**src/rtl/pipe_pkg.sv**
```systemverilog
// Shared pipeline definitions for the front end.
// Holds the default instruction/PC widths, the NOP bubble encoding and the
// (instr, pc) entry type that the fetch queue and later pipeline registers use.
package pipe_pkg;

  localparam int PIPE_DATA_W = 32;
  localparam int PIPE_ADDR_W = 32;

  localparam logic [PIPE_DATA_W-1:0] PIPE_NOP_INSTR = 32'h0000_0000;

  typedef struct packed {
    logic [PIPE_DATA_W-1:0] instr;
    logic [PIPE_ADDR_W-1:0] pc;
  } fetch_entry_t;

endpackage

```
**src/rtl/fetch_queue_mem.sv**
```systemverilog
// Register-array storage for the fetch queue.
// One synchronous write port and one combinational read port. The storage has
// no reset: the queue's pointers and count decide which entries are meaningful.
//   clk    : clock
//   we     : write enable
//   waddr  : write entry index
//   wdata  : write data
//   raddr  : read entry index
//   rdata  : read data (combinational)
module fetch_queue_mem #(
  parameter int DEPTH = 4,
  parameter int WIDTH = 64,
  localparam int PTR_W = $clog2(DEPTH)
) (
  input  logic             clk,
  input  logic             we,
  input  logic [PTR_W-1:0] waddr,
  input  logic [WIDTH-1:0] wdata,
  input  logic [PTR_W-1:0] raddr,
  output logic [WIDTH-1:0] rdata
);

  logic [WIDTH-1:0] mem [DEPTH];

  always_ff @(posedge clk) begin
    if (we) begin
      mem[waddr] <= wdata;
    end
  end

  assign rdata = mem[raddr];

endmodule

```
**src/rtl/fetch_queue.sv**
```systemverilog
// IF/ID instruction queue.
// Buffers up to DEPTH fetched (instruction, PC) pairs so fetch can run ahead
// while decode stalls. flush discards everything (including the same-cycle
// push) for branch/jump redirects. When empty, a NOP bubble with PC 0 is
// presented to decode.
//   clk       : clock, rising edge
//   rst       : asynchronous active-low reset (pointers and count only)
//   in_valid  : fetch presents an instruction
//   in_ready  : queue can accept a push (registered state only)
//   in_instr  : fetched instruction
//   in_pc     : PC of in_instr
//   stall     : decode cannot consume the head
//   flush     : discard queued and incoming instructions
//   out_valid : head entry is valid
//   out_instr : head instruction, NOP_INSTR when empty
//   out_pc    : head PC, 0 when empty
//   count     : number of occupied entries
module fetch_queue
  import pipe_pkg::*;
#(
  parameter int                DATA_W    = PIPE_DATA_W,
  parameter int                ADDR_W    = PIPE_ADDR_W,
  parameter int                DEPTH     = 4,
  parameter logic [DATA_W-1:0] NOP_INSTR = PIPE_NOP_INSTR,
  localparam int               CNT_W     = $clog2(DEPTH) + 1
) (
  input  logic              clk,
  input  logic              rst,
  input  logic              in_valid,
  output logic              in_ready,
  input  logic [DATA_W-1:0] in_instr,
  input  logic [ADDR_W-1:0] in_pc,
  input  logic              stall,
  input  logic              flush,
  output logic              out_valid,
  output logic [DATA_W-1:0] out_instr,
  output logic [ADDR_W-1:0] out_pc,
  output logic [CNT_W-1:0]  count
);

  localparam int PTR_W = $clog2(DEPTH);
  localparam int ENT_W = DATA_W + ADDR_W;

  logic [PTR_W-1:0] wr_ptr;
  logic [PTR_W-1:0] rd_ptr;
  logic             push;
  logic             pop;
  logic [ENT_W-1:0] rd_data;

  assign in_ready  = (count != CNT_W'(DEPTH));
  assign out_valid = (count != '0);

  assign push = in_valid & in_ready & ~flush;
  assign pop  = out_valid & ~stall & ~flush;

  // Pointers wrap naturally because DEPTH is a power of two.
  always_ff @(posedge clk or negedge rst) begin
    if (!rst) begin
      wr_ptr <= '0;
      rd_ptr <= '0;
      count  <= '0;
    end else if (flush) begin
      wr_ptr <= '0;
      rd_ptr <= '0;
      count  <= '0;
    end else begin
      if (push) begin
        wr_ptr <= wr_ptr + 1'b1;
      end
      if (pop) begin
        rd_ptr <= rd_ptr + 1'b1;
      end
      count <= count + CNT_W'(push) - CNT_W'(pop);
    end
  end

  fetch_queue_mem #(
    .DEPTH (DEPTH),
    .WIDTH (ENT_W)
  ) u_mem (
    .clk   (clk),
    .we    (push),
    .waddr (wr_ptr),
    .wdata ({in_instr, in_pc}),
    .raddr (rd_ptr),
    .rdata (rd_data)
  );

  // Stale storage must never leak to decode, so mask the head when empty.
  assign out_instr = out_valid ? rd_data[ENT_W-1:ADDR_W] : NOP_INSTR;
  assign out_pc    = out_valid ? rd_data[ADDR_W-1:0]     : '0;

endmodule

```
**config.mk**
```make
export PLATFORM = ihp-sg13g2
export DESIGN_NAME = fetch_queue
export DESIGN_NICKNAME = d
export VERILOG_FILES = /design/src/rtl/pipe_pkg.sv /design/src/rtl/fetch_queue_mem.sv /design/src/rtl/fetch_queue.sv
export SDC_FILE = /design/constraint.sdc
export NUM_CORES = 1
export LEC_CHECK = 0
export CORE_ASPECT_RATIO = 1.25
export CORE_UTILIZATION = 40
export CTS_BUF_LIST = sg13g2_buf_16
export DETAILED_ROUTE_END_ITERATION = 8
export DONT_BUFFER_PORTS = 1
export PLACE_DENSITY_LB_ADDON = 0.3
export SYNTH_ARGS = -nofsm -noshare
export SYNTH_HDL_FRONTEND = slang
export SYNTH_SLANG_ARGS = --single-unit
```
**constraint.sdc**
```tcl
create_clock -name clk -period 2.58 [get_ports clk]
set_input_delay 0.516 -clock clk [delete_from_list [all_inputs] [get_ports clk]]
set_output_delay 0.516 -clock clk [all_outputs]
set_load 0.05 [all_outputs]
```
==> flow_summary.yaml, run 1 <==
setup_path:
  crit_type: "reg -> out"
  crit_required_ps: 2060
  rrSetupSlack_ps: 670
  reg2reg_from: "count[2]"
  reg2reg_depth: 5
  startpoint_type: "flop"
  worstPathArrival_ps: 1660
  rr_endpoint: "u_mem.mem[2][20]"
  critical_path.max_fanout: 7
  crit_path_end_kind: "primary output"
logic_synthesis:
  ys.flop_type: "dfrbpq_1"
  yosysWarnings: 1
  ys_top_cells_by_count: "263 x dfrbpq_1, 251 x mux2_1, 65 x nor2b_1"
  yosysSeqAreaShare_pct: 56.9
  yosysUniqueCellTypes: 31
  yosysTopAreaCell: "dfrbpq_1"
  synth_cells: 750
  syn_area_per_cell_um2: 30.2
  ys_ff_latch: 263
  syn_area_um2: 22600
  synth_most_common_cell: "dfrbpq_1"
  synth_area_leaders: "dfrbpq_1 57%, mux2_1 20%, mux4_1 11%"
  synth_top_area_share_pct: 56.9
route:
  dr.pass1.iters: 4
  wl_per_cell_um: 32.5
  drt_wl_total_mm: 37.1
  vias_per_cell: 5.64
  drtAntennaViolNets: 0
  initialDrtViolationCount: 163
  remaining_drc_errors: 0
  num_vias: 6437
floorplanning:
  die_width_um: 248
  die_area_um2: 74600
  taps: 0
  num_rows: 69
  coreArea_um2: 55300
  io_pins: 138
  start_util_pct: 40.9
  die_y_um: 301
sta:
  fin_crit_ps: 2180
  drv_slew: 0
  drv_fanout: 0
  tns_ps: 0
  finalHoldWorstSlack_ps: 313
  worst_pin_slew_ps: 445
  grt_setup_unrepaired: "false"
  setup_slack_ps: 404
  slew-limit-headroom_pct: 82.3
  hold_viol_final: 0
  setup_viol: 0
  skew_ps: 4.20
  fin_crit_sh_pct: 84.3
  clock.fmax_mhz: 460
clocking:
  cts_tree: "built"
  htreeDepth: 3
  clock_path_buffers: 3
  clock_latency_ps: 260
  clockRootBuffer: "buf_16"
  cts_setup_buffers: 0
  path_clk_slew_ps: 20
  cts_resized: 0
  ctsHoldBuffers: 0
  numCtsBuffers: 42
  clock-sinks: 263
cells_and_area:
  multi_input_area_um2: 8070
  fillers: 2984
  ff_latch_area_um2: 12900
  final_cells: 1142
  nets: 1205
  antenna_cells: 0
  drive_gt1_share_pct: 9.54
  area_growth_pct: 18.0
min_path:
  hp-start: "u_mem.mem[0][26]"
  hold_end: "u_mem.mem[0][26]"
  hold_path_class: "reg -> reg"
  whs_path_depth: 1
global_routing:
  grt_pass1_wl_mm: 55.9
  grt.total_usage_pct: 6.62
  antenna_found_initial: 0
  gr-total-overflow: 0
  grt_max_degree: 9
  grt_pass1_vias: 7357
place:
  dpl.cell_count: 1092
  port_buffers: 0
  globalplace.congestion: 0.485
  dp_hpwl_mm: 27.9
  post-place-ws_ps: 598
power_and_ir_drop:
  p_leak_nw: 2000
  powerDensity_nw_per_um2: 491
  peakVddDrop_mv: 7.57
  total_power_w: 0.0131
outcome:
  status: "completed"
flow_run:
  cap_violations: 0
## critical path, cell delays in order (launching register included)
cell	delay [ps]
dfrbpq_1	330
buf_2	220
buf_2	180
buf_2	200
mux4_1	280
nor2b_1	100
buf_8	100
## metrics by stage
stage               utilization [%]  instance area, um2
CTS                            48.2               26700
floorplan                         -               24500
finish                         48.2               26700
global placement               44.2               24500
global route                   48.2               26700
detailed placement             44.2               24500
## cell usage in the layout, fill, tap and decap left out, types with 2 or more instances in the layout
cell type	count
buf_8	32
buf_4	2
xnor2_1	3
dfrbpq_1	263
mux2_2	5
mux4_1	64
or2_1	2
a21oi_1	3
a221oi_1	2
buf_16	49
buf_1	95
nor2b_1	65
buf_2	15
nand4_1	3
mux2_1	251
nor3_1	2
nor2_1	5
o21ai_1	4
inv_1	6
nor2_2	2
nand3_1	2
and2_1	3
tiehi	256
## power breakdown
group	internal, W	switching (W)	total (W)
registers	0.00700	0.000364	0.00736
clock network	0.00276	0.00127	0.00404
logic	0.00109	0.000626	0.00171
## per-layer routing
metal / track usage (%) / wire length (um) / up-vias
Metal5: 0 / 0 / -
Metal4: 0 / 39 / 0
Metal1: - / - / 3545
Metal3: 10.4 / 16200 / 10
Metal2: 16.7 / 20900 / 2882
## flip-flops by register name (all words and copies together) (netlist names)
| name | count |
|---|---|
| count | 3 |
| rd_ptr | 2 |
| u_mem.mem | 256 |
| wr_ptr | 2 |
## worst max path at each step
stage,startpoint,depth (start not counted),endpoint,slack [ps]
after floorplan,count[0],5,out_instr[10],970
after global placement,rd_ptr[0],6,out_instr[10],630
after detailed placement,rd_ptr[0],6,out_instr[10],600
after CTS,rd_ptr[0],6,out_instr[10],310
after global routing,rd_ptr[0],5,out_pc[20],230
final,rd_ptr[0],6,out_instr[10],400
## logic make-up after synthesis
family,after synthesis,share of synthesized area (%)
AO/OA/AOI/OAI,10,0.457
multiplexers,320,31.3
XOR/XNOR,3,0.192
other,1,0.0321
flip-flops,263,56.9
buffers and inverters,63,7.36
AND/OR/NAND/NOR,90,3.68
## final cells by class
class / instances / share of cell area [%]
Sequential cell: 263 / 48.3
Multi-Input combinational cell: 423 / 30.2
Clock buffer: 49 / 8.33
Tie cell: 256 / 6.96
Timing Repair Buffer: 144 / 6.03
Inverter: 6 / 0.170
Clock inverter: 1 / 0.0204
Power figures use the tool's default switching activity.
==> run 2: changes to the inputs <==
- ABC_AREA: unset -> 1
- clock period: 2.58 -> 1.8 ns (I/O delays scaled with it)
==> flow_summary.yaml, run 2 <==
logic_synthesis:
  ys.flop_type: "dfrbpq_1"
  ys_top_cells_by_count: "324 x o21ai_1, 263 x dfrbpq_1, 261 x nand2_1"
  syn_area_um2: 22900
  synth_cells: 1441
  ys_ff_latch: 263
  synth_area_leaders: "dfrbpq_1 56%, o21ai_1 13%, nand2_1 8.3%"
  synth_most_common_cell: "o21ai_1"
  synth_top_area_share_pct: 56.4
  yosysSeqAreaShare_pct: 56.4
  syn_area_per_cell_um2: 15.9
  yosysWarnings: 1
  yosysTopAreaCell: "dfrbpq_1"
  yosysUniqueCellTypes: 20
route:
  vias_per_cell: 5.40
  wl_metal4_um: 986
  dr.pass1.iters: 5
  drtAntennaViolNets: 0
  remaining_drc_errors: 0
  drt_wl_total_mm: 43.1
  wl_metal3_mm: 17.6
  metal2_length_mm: 24.5
  num_vias: 10200
  wl_per_cell_um: 22.8
  initialDrtViolationCount: 543
cells_and_area:
  largest_registers: "u_mem.mem: 256 flops, count: 3 flops"
  largest_reg_flops: 256
  fillers: 3197
  drive_gt1_share_pct: 10.8
  nets: 1954
  final_cell_mix: "324 x o21ai_1, 263 x dfrbpq_1, 261 x nand2_1"
  area_growth_pct: 27.1
  regMostFlops: "u_mem.mem"
  final_common_cell: "o21ai_1"
  antenna_cells: 0
floorplanning:
  die_area_um2: 75200
  die_width_um: 249
  coreArea_um2: 56400
  start_util_pct: 40.5
  io_pins: 138
  die_y_um: 302
  num_rows: 70
  taps: 0
sta:
  clock.fmax_mhz: 603
  tns_ps: 0
  grt_setup_unrepaired: "false"
  slew-limit-headroom_pct: 85.2
  drv_slew: 0
  finalHoldWorstSlack_ps: 154
  hold_viol_final: 0
  fin_crit_ps: 1660
  worst_pin_slew_ps: 371
  fin_crit_sh_pct: 92.2
  setup_viol: 0
  drv_fanout: 0
  skew_ps: 9.20
  setup_slack_ps: 141
setup_path:
  crit_path_end_kind: "primary output"
  startpoint_type: "flop"
  worstPathArrival_ps: 1300
  crit_type: "reg -> out"
  critical_path.max_fanout: 8
  crit_required_ps: 1440
  reg2reg_depth: 11
clocking:
  clock-sinks: 263
  clockRootBuffer: "buf_16"
  cts_tree: "built"
  path_clk_slew_ps: 20
  numCtsBuffers: 42
  clock_path_buffers: 3
  ctsHoldBuffers: 0
  htreeDepth: 3
  clock_latency_ps: 260
  cts_setup_buffers: 0
  cts_resized: 4
place:
  port_buffers: 0
  post-place-ws_ps: 234
  dp_hpwl_mm: 33.8
  globalplace.congestion: 0.493
outcome:
  status: "completed"
power_and_ir_drop:
  p_sw_w: 0.00679
  clockPowerShare_pct: 22.8
  swShare_pct: 26.7
  p_comb_share_pct: 29.5
  peakVddDrop_mv: 13.1
  powerDensity_nw_per_um2: 873
  p_leak_nw: 1910
  power.internal_w: 0.0186
  seqPwrFrac_pct: 47.7
min_path:
  whs_path_depth: 1
  hold_path_class: "in -> reg"
global_routing:
  grt.total_usage_pct: 7.59
  antenna_found_initial: 0
  gr-total-overflow: 0
  grt_max_degree: 9
  grt_pass1_wl_mm: 67.6
  grt_pass1_vias: 10500
flow_run:
  cap_violations: 0
[run 2: cell types whose count changed after synthesis, sizes merged, moves of 48 or more]
| cell | change |
|---|---|
| nor2b | -59 |
| mux2 | -256 |
| o21ai | +320 |
| mux4 | -64 |
| inv | +130 |
| nand2b | +130 |
| a21oi | +130 |
| nand2 | +267 |
| nand3 | +64 |
| buf | +48 |
[run 2: final timing paths]
path	start	endpoint	slack, ps
worst max-delay path	rd_ptr[1]	out_pc[28]	140
worst min-delay path	flush	count[0]	150
worst max register to register	count[1]	count[2]	410
worst min register to register	u_mem.mem[1][52]	u_mem.mem[1][52]	280
max in group asynchronous	rst	wr_ptr[1]	1580
min in group asynchronous	rst	count[0]	190
[run 2: metal layers]
metal	global-route usage [%]	share of wire, %	vias up
Metal5	0	0.037	-
Metal4	0.145	2.3	2
Metal2	19.8	57	4511
Metal1	-	-	5547
Metal3	11.4	41	150
[run 2: critical path: stages (launching register included)]
cell      delay, ps
dfrbpq_1        220
inv_4            60
buf_8            90
buf_2           130
buf_1           120
a21oi_1          90
o21ai_1          70
a21oi_1         130
buf_8           130
[run 2: logic make-up (layout without fill, tap and decap cells)]
group / after synthesis / after routing / synth area share, %
buffers and inverters: 241 / 436 / 8.40
flip-flops: 263 / 263 / 56.4
other: 1 / 256 / 0.0317
AO/OA/AOI/OAI: 457 / 457 / 18.1
AND/OR/NAND/NOR: 477 / 477 / 17.0
XOR/XNOR: 2 / 2 / 0.127
[run 2: cell type report]
| class | instances | area (um2) | share of cell area [%] |
|---|---|---|---|
| Inverter | 136 | 758 | 2.61 |
| Clock buffer | 49 | 2220 | 7.65 |
| Tie cell | 256 | 1860 | 6.39 |
| Multi-Input combinational cell | 936 | 8080 | 27.8 |
| Timing Repair Buffer | 250 | 3240 | 11.2 |
| Clock inverter | 1 | 5.44 | 0.0187 |
| Sequential cell | 263 | 12900 | 44.3 |
[run 2: power groups by stage]
stage	Clock, W	Sequential [W]	Combinational [W]
after floorplan	0	0.0119	0.00455
after global placement	0	0.0121	0.00735
after global routing	0.00611	0.0123	0.00821
after detailed placement	0	0.0122	0.00744
after CTS	0.00586	0.0121	0.00749
final	0.00579	0.0121	0.00749
[run 2: through the flow]
stage / cell area (um2) / util [%] / total power [W] / cells
after floorplan: 24700 / - / 0.0165 / 1696
after global placement: 26700 / 47.4 / 0.0195 / 1841
after detailed placement: 26700 / 47.4 / 0.0196 / 1841
after CTS: 29000 / 51.4 / 0.0255 / 1891
after global routing: 29100 / 51.5 / 0.0266 / 1891
final: 29100 / 51.5 / 0.0254 / 1891
==> run 3: changes to the inputs <==
- ABC_AREA: 1 -> unset
==> flow_summary.yaml, run 3 (synthesis results as in run 1) <==
outcome:
  status: "completed"
floorplanning:
  die_area_um2: 74600
  coreArea_um2: 55300
  die_y_um: 301
  num_rows: 69
  start_util_pct: 40.9
  taps: 0
  io_pins: 138
  die_width_um: 248
power_and_ir_drop:
  peakVddDrop_mv: 4.05
  powerDensity_nw_per_um2: 692
  p_leak_nw: 1980
setup_path:
  crit_path_end_kind: "primary output"
  rr_endpoint: "u_mem.mem[3][59]"
  rrSetupSlack_ps: 390
  worstPathArrival_ps: 1270
  critPathCapture: "out_pc[3]"
  reg2reg_depth: 6
  critPathLaunch: "rd_ptr[0]"
  crit_required_ps: 1440
  crit_type: "reg -> out"
  startpoint_type: "flop"
  critical_path.max_fanout: 8
  reg2reg_from: "count[1]"
route:
  drtAntennaViolNets: 0
  metal2_length_mm: 20.9
  wl_metal3_mm: 16.1
  dr.pass1.iters: 4
  wl_per_cell_um: 32.2
  num_vias: 6544
  drt_wl_total_mm: 37.0
  initialDrtViolationCount: 236
  wl_metal4_um: 50
  vias_per_cell: 5.69
  remaining_drc_errors: 0
place:
  placed_cell_area_um2: 25200
  globalplace.congestion: 0.486
  dp_hpwl_mm: 27.5
  post-place-ws_ps: 300
  port_buffers: 0
global_routing:
  grt.total_usage_pct: 6.60
  grt_pass1_vias: 7393
  grt_max_degree: 9
  grt_pass1_wl_mm: 56.2
  gr-total-overflow: 0
  antenna_found_initial: 0
cells_and_area:
  drive_gt1_share_pct: 14.0
  final_common_cell: "dfrbpq_1"
  area_growth_pct: 21.3
  stdcell_area_um2: 27500
  antenna_cells: 0
  largest_registers: "u_mem.mem: 256 flops, count: 3 flops"
  nets: 1213
  largest_reg_flops: 256
  regMostFlops: "u_mem.mem"
  final_cell_mix: "261 x dfrbpq_1, 256 x tiehi, 251 x mux2_1"
sta:
  grt_setup_unrepaired: "false"
  drv_slew: 0
  clock.fmax_mhz: 613
  fin_crit_ps: 1630
  setup_slack_ps: 170
  fin_crit_sh_pct: 90.6
  slew-limit-headroom_pct: 84.3
  worst_pin_slew_ps: 395
  hold_viol_final: 0
  finalHoldWorstSlack_ps: 159
  drv_fanout: 0
  tns_ps: 0
  setup_viol: 0
  skew_ps: 7.84
clocking:
  clockRootBuffer: "buf_16"
  clock_latency_ps: 260
  ctsHoldBuffers: 0
  path_clk_slew_ps: 30
  clock-sinks: 263
  clock_path_buffers: 3
  cts_tree: "built"
  htreeDepth: 3
  numCtsBuffers: 42
flow_run:
  cap_violations: 0
min_path:
  hold_path_class: "in -> reg"
## run 3: worst min path at each step
stage / startpoint / to / cells past startpoint
floorplan: wr_ptr[1] / wr_ptr[1] / 2
global placement: u_mem.mem[0][27] / u_mem.mem[0][27] / 1
detailed placement: u_mem.mem[1][7] / u_mem.mem[1][7] / 1
CTS: flush / rd_ptr[1] / 1
global route: flush / rd_ptr[0] / 1
finish: flush / rd_ptr[1] / 1
## run 3: routing by layer
metal	vias to the layer above	part of all wire [%]	GRT usage (%)
Metal1	3559	-	-
Metal2	2969	56	16.6
Metal3	16	44	10.5
Metal4	0	0.13	0
Metal5	-	0	0
## run 3: cell type report
cell class | count | area (um2)
Fill cell | 2917 | 27900
Tie cell | 256 | 1860
Clock inverter | 1 | 5.44
Clock buffer | 49 | 2220
Inverter | 6 | 45.4
Multi-Input combinational cell | 423 | 8070
Timing Repair Buffer | 152 | 2370
Sequential cell | 263 | 12900
## run 3: what timing repair did
action | CTS | global route
setup buffers | 0 | 1
endpoints found under the setup margin | 14 | 37
pin swaps | 0 | 1
resized for setup | 4 | 4
## run 3: per-stage QoR
step	std cells	util, %	total power, W
6_report	1150	49.6	0.0190
2_1_floorplan	1005	-	0.0125
3_3_place_gp	1099	45.5	0.0132
4_1_cts	1149	49.6	0.0191
5_1_grt	1150	49.6	0.0197
3_5_place_dp	1099	45.5	0.0133
## run 3: power breakdown
group / switching [W] / total, W / internal [W]
sequential: 0.000538 / 0.0106 / 0.0100
clock: 0.00184 / 0.00580 / 0.00396
combinational: 0.000915 / 0.00264 / 0.00173
## run 3: critical path: stages (launching register included)
cell,delay (ps)
dfrbpq_2,230
buf_2,140
buf_4,180
mux4_1,190
nor2b_1,150
buf_8,120
